[config.mk]
export PLATFORM = asap7
export DESIGN_NAME = undo_stack_ctrl
export DESIGN_NICKNAME = d
export VERILOG_FILES = /design/src/rtl/undo_stack_ctrl.sv
export SDC_FILE = /design/constraint.sdc
export NUM_CORES = 1
export LEC_CHECK = 0
export BUFFER_PORTS_ARGS = -buffer_cell BUFx2_ASAP7_75t_R
export CAP_MARGIN = 10
export CORE_ASPECT_RATIO = 1.1
export CORE_MARGIN = 1.2
export CORE_UTILIZATION = 60
export CORNER = WC
export CTS_BUF_LIST = BUFx16f_ASAP7_75t_R
export CTS_CLUSTER_DIAMETER = 50
export DETAILED_ROUTE_END_ITERATION = 7
export GPL_TIMING_DRIVEN = 0
export PLACE_DENSITY_LB_ADDON = 0.2
export SYNTH_ARGS = -nofsm -noshare
export SYNTH_HDL_FRONTEND = slang
export SYNTH_SLANG_ARGS = --single-unit
[constraint.sdc]
# times in ps, capacitances in fF
create_clock -name clk -period 1370 [get_ports clk]
set_input_delay 274 -clock clk [delete_from_list [all_inputs] [get_ports clk]]
set_output_delay 274 -clock clk [all_outputs]
set_load 2 [all_outputs]
[src/rtl/undo_stack_ctrl.sv]
// undo_stack_ctrl: arbitrated 16-entry undo buffer with commit > pop > push priority and an independent peek port
module undo_stack_ctrl #(
  parameter int WIDTH = 16,
  parameter int AW = 4
) (
  input  logic             clk,
  input  logic             reset,
  input  logic             push_req,
  input  logic [WIDTH-1:0] push_data,
  output logic             push_ack,
  input  logic             pop_req,
  output logic             pop_ack,
  output logic [WIDTH-1:0] pop_data,
  output logic             pop_valid,
  input  logic             peek_req,
  input  logic [AW-1:0]    peek_off,
  output logic [WIDTH-1:0] peek_data,
  output logic             peek_valid,
  output logic             peek_miss,
  input  logic             commit,
  output logic [AW-1:0]    sp,
  output logic [AW:0]      count,
  output logic             full,
  output logic             empty,
  output logic             overflow,
  output logic             underflow
);
  localparam int DEPTH = 2 ** AW;
  logic [WIDTH-1:0] r_mem [DEPTH];
  logic [AW-1:0] r_sp;
  logic [AW:0] r_count;
  logic w_pop_grant, w_push_grant;
  logic [AW-1:0] w_top, w_peek_addr;
  assign w_top = r_sp - AW'(1);
  assign w_peek_addr = w_top - peek_off;
  assign full = r_count == (AW+1)'(DEPTH);
  assign empty = r_count == '0;
  assign w_pop_grant = ~reset & ~commit & pop_req & ~empty;
  assign w_push_grant = ~reset & ~commit & ~pop_req & push_req;
  assign pop_ack = w_pop_grant;
  assign push_ack = w_push_grant;
  assign sp = r_sp;
  assign count = r_count;
  // storage is deliberately left out of reset
  always_ff @(posedge clk)
    if (w_push_grant) r_mem[r_sp] <= push_data;
  always_ff @(posedge clk) begin
    if (reset) begin
      r_sp       <= '0;
      r_count    <= '0;
      overflow   <= 1'b0;
      underflow  <= 1'b0;
      pop_valid  <= 1'b0;
      pop_data   <= '0;
      peek_valid <= 1'b0;
      peek_miss  <= 1'b0;
      peek_data  <= '0;
    end else begin
      pop_valid  <= w_pop_grant;
      if (w_pop_grant) pop_data <= r_mem[w_top];
      peek_valid <= peek_req;
      peek_miss  <= peek_req & ({1'b0, peek_off} >= r_count);
      if (peek_req) peek_data <= r_mem[w_peek_addr];
      if (commit) begin
        r_sp      <= '0;
        r_count   <= '0;
        overflow  <= 1'b0;
        underflow <= 1'b0;
      end else if (pop_req) begin
        if (w_pop_grant) begin
          r_sp    <= w_top;
          r_count <= r_count - (AW+1)'(1);
        end else underflow <= 1'b1;
      end else if (push_req) begin
        r_sp <= r_sp + AW'(1);
        if (full) overflow <= 1'b1;
        else r_count <= r_count + (AW+1)'(1);
      end
    end
  end
endmodule

==> run_results.csv, run 1 <==
group,metric,value,unit
setup_path,path_cells,"BUFx4f, INVx1, BUFx2, BUFx2, AND2x2, FAx1, INVx1, FAx1, BUFx2, INVx1, AND2x2, BUFx2, AOI22x1, AND3x1, OR2x2",
die,initial_utilization,61.1,%
die,core_area,387,um2
yosys,synthDominantAreaCellType,"DFFHQNx1_ASAP7_75t_R",
cts,ctsHoldBuffers,0,
place,numPortBuffers,75,
routing,dr_wl_m3,3650,um
die,number_of_standard_cell_rows_in_the_floorplan,76,
power,leakagePower,3290,nW
setup_path,critPathKind,"reg -> reg",
yosys,synth.yosys.warnings,1,
power,p_int,361,uW
cts,cts.reportedPaths.clkPinSlew,23,ps
finish,areaGrowthSynthToFinish,7.48,%
power,clock_power_share,31.5,%
finish,diode_insertion_count_for_antenna_repair,0,
routing,drt-initial-drc-count,622,
finish,nFillCells,2127,
routing,route.detailed.drc,0,
global_route,globalRoute.totalOverflow,0,
cts,clockRootBuffer,"BUFx16f_ASAP7_75t_R",
timing,relSlewSlack,57.3,%
die,design.die.area,495,um2
setup_path,worst_setup_path_start_kind,"flop",
die,die_y,23.2,um
job,max_cap_violations,0,
yosys,synth_seq_area_share,37.3,%
cts,cts-resized-gates,0,
place,placement_stage_worst_setup_slack,497,ps
min_path,hold_path.startpoint,"count[4]",
cts,tritoncts,"built",
cts,worst_skew_pair.late_latency,103,ps
setup_path,r2r_slack,473,ps
setup_path,worst-endpoint-arrival,977,ps
setup_path,end_kind,"flop",
cts,tritoncts_buffers,18,
cts,post_cts.repair.setup_buffers,0,
timing,fin_skew,11.7,ps
timing,setup_slack,473,ps
power,pwr-share-seq,47.3,%
min_path,hold_path_depth,1,
yosys,yosys.cell_count.top_type,"AO21x1_ASAP7_75t_R",
setup_path,cp.required,1451,ps
routing,route.antenna.remaining_nets,0,
timing,pin_slew_with_the_least_headroom_to_its_limit,137,ps
timing,post-route-min-period,897,ps
cts,ctsLongestPathBuffers,3,
setup_path,critical_path_buf_inv_count,8,
yosys,synth_seq_cells,302,
routing,routedLengthm2,2170,um
yosys,synth.cells.most_frequent,"AO21x1_ASAP7_75t_R, DFFHQNx1_ASAP7_75t_R, NOR2x1_ASAP7_75t_R",
routing,dr_total_vias,19200,
setup_path,worstReg2RegStart,"sp[0]",
finish,area_used_by_multi_input_combinational_logic,127,um2
setup_path,worst_r2r_endpoint,"peek_data[12]",
min_path,min_to,"peek_miss",
routing,routed-wl-m4,1210,um
timing,timing.final.hold_violations,0,
global_route,grt_pass1_wl,10300,um
timing,final_clock_period_utilization_by_the_worst_path,65.5,%
global_route,grt_max_degree,25,
power,comb_power_share,21.2,%
global_route,globalRouteTotalUtil,17.2,%
timing,setup_viol_count_final,0,
finish,post_route_cells_drive_above_1_share,32.0,%
run_status,status,"completed",
place,detailed_place_hpwl,5680,um
power,p_sw_share,28.4,%
power,worst_voltage_drop_across_the_vdd_grid,0.915,mV
yosys,synth.top_cells.by_area,"DFFHQNx1_ASAP7_75t_R, AO21x1_ASAP7_75t_R, NOR2x1_ASAP7_75t_R, OA211x2_ASAP7_75t_R, NAND2x1_ASAP7_75t_R",
global_route,first_global_vias,16600,
setup_path,worst_setup_path_startpoint,"sp[0]",
setup_path,crit_fanout,10,
cts,htreeDepth,1,
routing,wl,7340,um
timing,rsz_0062_raised_after_global_routing,"false",
timing,drv_slew,0,
timing,setup-tns-final,0,ps
yosys,postSynthAreaPerCell,0.120,um2
setup_path,crit_path_frequent_cell,"BUFx2_ASAP7_75t_R",
routing,avgRoutedWirePerCell,3.29,um
cts,number_of_clock_sinks,302,
power,pwr_density_cell,2000,nW/um2
yosys,ys_async_sr_fraction,0,%
yosys,synth_fp_nets,2001,
routing,post_drt_via_cell_ratio,8.60,
die,top_level_ports,76,
timing,fmaxAchievable,1120,MHz
routing,drt_pass1_iterations,4,
finish,register_area,88.1,um2
die,die_w,21.3,um
finish,design.final.nets,2096,
setup_path,critical_path.top_delay_family,"buffers and inverters",
setup_path,crit_path_max_incr_delay,100,ps
setup_path,rr_worst_depth,15,
yosys,synth_cell_type_count,34,
place,gp_congestion,0.686,
yosys,synthesis.instances,1972,
min_path,min-delay-path-class,"reg -> reg",
yosys,netlist.area_leader.share,37.3,%
yosys,synth_area,236,um2
setup_path,timing.critical_path.slowest_stage_cell,"DFFHQNx1_ASAP7_75t_R",
yosys,synthFlopType,"DFFHQNx1_ASAP7_75t_R",
power,net-switching-power,144,uW
[metal layers]
| layer | part of all wire [%] | track usage [%] | vias up |
|---|---|---|---|
| M7 | 0 | 0 | - |
| M5 | 3.9 | 4.08 | 12 |
| M2 | 30 | 36.0 | 10200 |
| M1 | - | - | 6837 |
| M4 | 16 | 5.81 | 278 |
| M6 | 0.38 | 0 | 0 |
| M3 | 50 | 37.6 | 1832 |
[placed cells by master, fill, tap and decap left out, types with 41 or more instances in the layout]
master	count
AND3x1_ASAP7_75t_R	57
BUFx2_ASAP7_75t_R	227
OR2x2_ASAP7_75t_R	41
DFFHQNx1_ASAP7_75t_R	302
INVx1_ASAP7_75t_R	186
OA211x2_ASAP7_75t_R	182
AND2x2_ASAP7_75t_R	91
NAND2x1_ASAP7_75t_R	211
AO21x1_ASAP7_75t_R	313
NOR2x1_ASAP7_75t_R	248
[kinds of logic after synthesis]
| kind of cell | share of synthesized area [%] |
|---|---|
| simple gates | 25.7 |
| compound gates | 26.8 |
| buf+inv | 8.82 |
| flops | 37.3 |
| xor+xnor | 1.02 |
| fa+ha+maj | 0.426 |
[power groups by stage]
stage	clock (mW)	combinational, mW	sequential, mW
after floorplan	0	0.0810	0.244
after global placement	0	0.104	0.246
after detailed placement	0	0.105	0.246
after CTS	0.159	0.105	0.240
after global routing	0.166	0.110	0.241
final	0.160	0.108	0.240
[metrics by stage]
step                      power (mW)  instance area, um2  hold WS [ps]  utilization, %  instances
after detailed placement       0.351                 246          98.0            63.7       2199
after CTS                      0.504                 254          99.4            65.7       2231
final                          0.509                 254          97.7            65.7       2231
after floorplan                0.325                 236          88.7               -       1972
after global placement         0.350                 246          97.0            63.7       2199
after global routing           0.516                 254           101            65.7       2231
[state kept, by name, indices dropped and copies added, names as in the netlist]
register    count
r_mem         256
peek_valid      1
pop_valid       1
overflow        1
sp              4
count           5
peek_miss       1
underflow       1
peek_data      16
pop_data       16
[how the worst max path moves through the flow]
stage,endpoint,slack (ps),cells after the start
3_5_place_dp,peek_data[10],497,12
3_3_place_gp,peek_data[10],505,12
5_1_grt,peek_data[10],451,15
2_1_floorplan,peek_data[12],630,11
6_report,peek_data[12],473,15
4_1_cts,peek_data[12],501,15
[final cells by class]
class	instances	area share (%)
multi-input combinational	1314	50.2
tap	152	1.74
timing repair buffer	75	2.15
buffer	168	4.95
inverter	188	3.25
sequential	302	34.7
clock buffer	21	2.65
clock inverter	11	0.413
No activity file was read; power rests on OpenSTA's default activity.
==> inputs of run 2 (changes only) <==
ABC_AREA = 1   (was default)
CORE_UTILIZATION = 56   (was 60)
clock period = 780 ps   (was 1370 ps; I/O delays follow)
==> run 2 against run 1 <==
Clock skew is 1.0 ps lower; via count is 7.1% higher; hold slack worse by 18 ps; combinational power grew to 2.6 times the previous value; die area is 12% higher; clock power is 82% higher; wire length is 13% higher; clock-buffer cell count stayed put; critical endpoint unchanged; highest routed layer unchanged.
==> run_results.csv, run 2 <==
group,metric,value,unit
place,post_detailed_placement_cell_area,261,um2
yosys,synth.yosys.warnings,1,
yosys,yosys.cell_count.top_type,"AO21x1_ASAP7_75t_R",
yosys,synth_cell_type_count,35,
timing,final_clock_period_utilization_by_the_worst_path,96.9,%
cts,ctsLongestPathBuffers,3,
timing,timing.final.hold_violations,0,
finish,leading_cell_type_in_the_layout_fill_and_taps_excluded,"AO21x1_ASAP7_75t_R",
cts,cts.reportedPaths.clkPinSlew,26,ps
yosys,synth.cells.most_frequent,"AO21x1_ASAP7_75t_R, DFFHQNx1_ASAP7_75t_R, INVx1_ASAP7_75t_R",
finish,areaGrowthSynthToFinish,7.27,%
routing,drt-initial-drc-count,370,
yosys,synth_seq_cells,302,
place,gp_congestion,0.673,
finish,post_route_cells_drive_above_1_share,17.9,%
yosys,synth_area,251,um2
routing,drt_pass1_iterations,5,
finish,design.final.nets,2244,
finish,layout.cell_area.non_filler,269,um2
setup_path,crit_path_frequent_cell,"AOI21x1_ASAP7_75t_R",
routing,wl,8290,um
run_status,status,"completed",
routing,route.detailed.drc,0,
yosys,synthDominantAreaCellType,"DFFHQNx1_ASAP7_75t_R",
die,die_w,22.6,um
global_route,grt_most_used_layer,"M2",
job,max_cap_violations,0,
setup_path,path_cells,"BUFx6f, NAND2x2, INVx1, BUFx4f, NOR2x1, FAx1, INVx1, FAx1, BUFx2, INVx2, BUFx4f, AOI21x1, NAND2x1, AOI21x1, AOI21x1",
cts,clockRootBuffer,"BUFx16f_ASAP7_75t_R",
cts,number_of_clock_sinks,302,
setup_path,timing.critical_path.slowest_stage_cell,"DFFHQNx1_ASAP7_75t_R",
power,leakagePower,3190,nW
power,worst_voltage_drop_across_the_vdd_grid,1.99,mV
place,placement_stage_worst_setup_slack,-102,ps
setup_path,critPathKind,"reg -> reg",
global_route,globalRoutem4Util,7.25,%
power,total_power,993,uW
die,initial_utilization,57.0,%
min_path,min-delay-path-class,"reg -> reg",
cts,tritoncts_buffers,19,
timing,setup-tns-final,0,ps
power,pwr_density_cell,3680,nW/um2
yosys,synth.top_cells.by_area,"DFFHQNx1_ASAP7_75t_R, AO21x1_ASAP7_75t_R, AOI21x1_ASAP7_75t_R, NOR2x1_ASAP7_75t_R, AO22x1_ASAP7_75t_R",
finish,final-instance-count-excl-fill,2389,
setup_path,crit_path_max_incr_delay,81,ps
die,core_area,441,um2
finish,regMostFlops,"r_mem",
timing,setup_viol_count_final,0,
finish,nFillCells,2399,
place,post-place-cells,2355,
timing,setup_slack,24.1,ps
global_route,globalRoute.totalOverflow,0,
global_route,grt_pass1_wl,11400,um
routing,route.antenna.remaining_nets,0,
global_route,first_global_vias,17400,
yosys,postSynthAreaPerCell,0.119,um2
timing,pin_slew_with_the_least_headroom_to_its_limit,172,ps
die,top_level_ports,76,
timing,fin_skew,10.7,ps
timing,fmaxAchievable,1320,MHz
finish,diode_insertion_count_for_antenna_repair,0,
setup_path,end_kind,"flop",
place,detailed_place_hpwl,5960,um
setup_path,worst-endpoint-arrival,836,ps
setup_path,cp.required,860,ps
finish,final_cell_mix,"AO21x1_ASAP7_75t_R, DFFHQNx1_ASAP7_75t_R, INVx1_ASAP7_75t_R",
finish,largest_registers,"r_mem (256), peek_data (16), pop_data (16)",
die,number_of_standard_cell_rows_in_the_floorplan,81,
setup_path,worst_setup_path_start_kind,"flop",
global_route,grt_max_degree,25,
yosys,synth_fp_nets,2149,
routing,post_drt_via_cell_ratio,8.60,
global_route,grt_use_m3,33.5,%
yosys,synthesis.instances,2120,
setup_path,crit_fanout,19,
yosys,ys_async_sr_fraction,0,%
finish,number_of_flip_flops_under_the_largest_register_name,256,
finish,final_core_utilization,61.2,%
timing,rsz_0062_raised_after_global_routing,"false",
routing,dr_total_vias,20600,
global_route,globalRouteTotalUtil,17.3,%
yosys,synth_seq_area_share,35.1,%
die,design.die.area,556,um2
die,die_y,24.6,um
timing,drv_slew,0,
timing,post-route-min-period,756,ps
cts,worst_skew_pair.late_latency,107,ps
cts,tritoncts,"built",
timing,holdWs,80.1,ps
place,numPortBuffers,73,
routing,avgRoutedWirePerCell,3.47,um
yosys,synthFlopType,"DFFHQNx1_ASAP7_75t_R",
yosys,netlist.area_leader.share,35.1,%
timing,relSlewSlack,46.1,%
global_route,grtUsagem2,40.3,%
cts,htreeDepth,1,
-- run 2: layout make-up --
class	instances	area [um2]	share of cell area, %
plain buffers	165	12.8	4.75
clock buffers	21	6.74	2.50
clock inverters	12	1.21	0.449
inverters	306	13.6	5.06
multi-input cells	1345	137	50.8
flip-flops and latches	302	88.1	32.7
well taps	162	4.72	1.75
repair buffers	76	5.55	2.06
-- run 2: report_power, final --
group	total (mW)	internal [mW]	leakage, nW	switching, mW
clock network	0.292	0.150	163	0.141
logic	0.277	0.102	2120	0.173
registers	0.425	0.405	915	0.0191
total	0.993	0.657	3190	0.333
-- run 2: what timing repair did --
action | 4_1_cts | 5_1_grt
gates cloned | 0 | 0
gates resized for setup | 7 | 2
pin swaps | 1 | 1
hold buffers | 0 | 0
endpoints found under the setup margin | 16 | 14
setup buffers | 2 | 1
-- run 2: worst max-delay path: cells and delay by family, from the launching register on --
kind	cells	cell delay, ps
AND/OR/NAND/NOR	3	103
adder cells (fa/ha/maj)	2	114
buffers and inverters	7	328
AO/OA/AOI/OAI	3	81
flip-flops	1	81
-- run 2: cell families after synthesis --
kind of cell	count (synthesis)	share of synthesized area, %
adders and majority gates	3	0.244
xor gates and xnor gates	12	0.766
AOI/OAI and AO/OA	857	36.7
DFF	302	35.1
buffers and inverters	473	10.5
and+or+nand+nor	473	16.7
-- run 2: final timing paths --
kind | endpoint | startpoint | slack [ps] | cells past startpoint
worst max-delay path | peek_data[12] | sp[0] | 24 | 15
worst min-delay path | underflow | underflow | 80 | 1
worst max register to register | peek_data[12] | sp[0] | 24 | 15
worst min register to register | underflow | underflow | 80 | 1
-- run 2: per-layer routing --
layer  vias to the layer above  routed length [um]
M1                        7115                   -
M6                           0                   5
M4                         236                1560
M7                           -                   0
M5                           8                 299
M3                        2185                3760
M2                       11000                2670
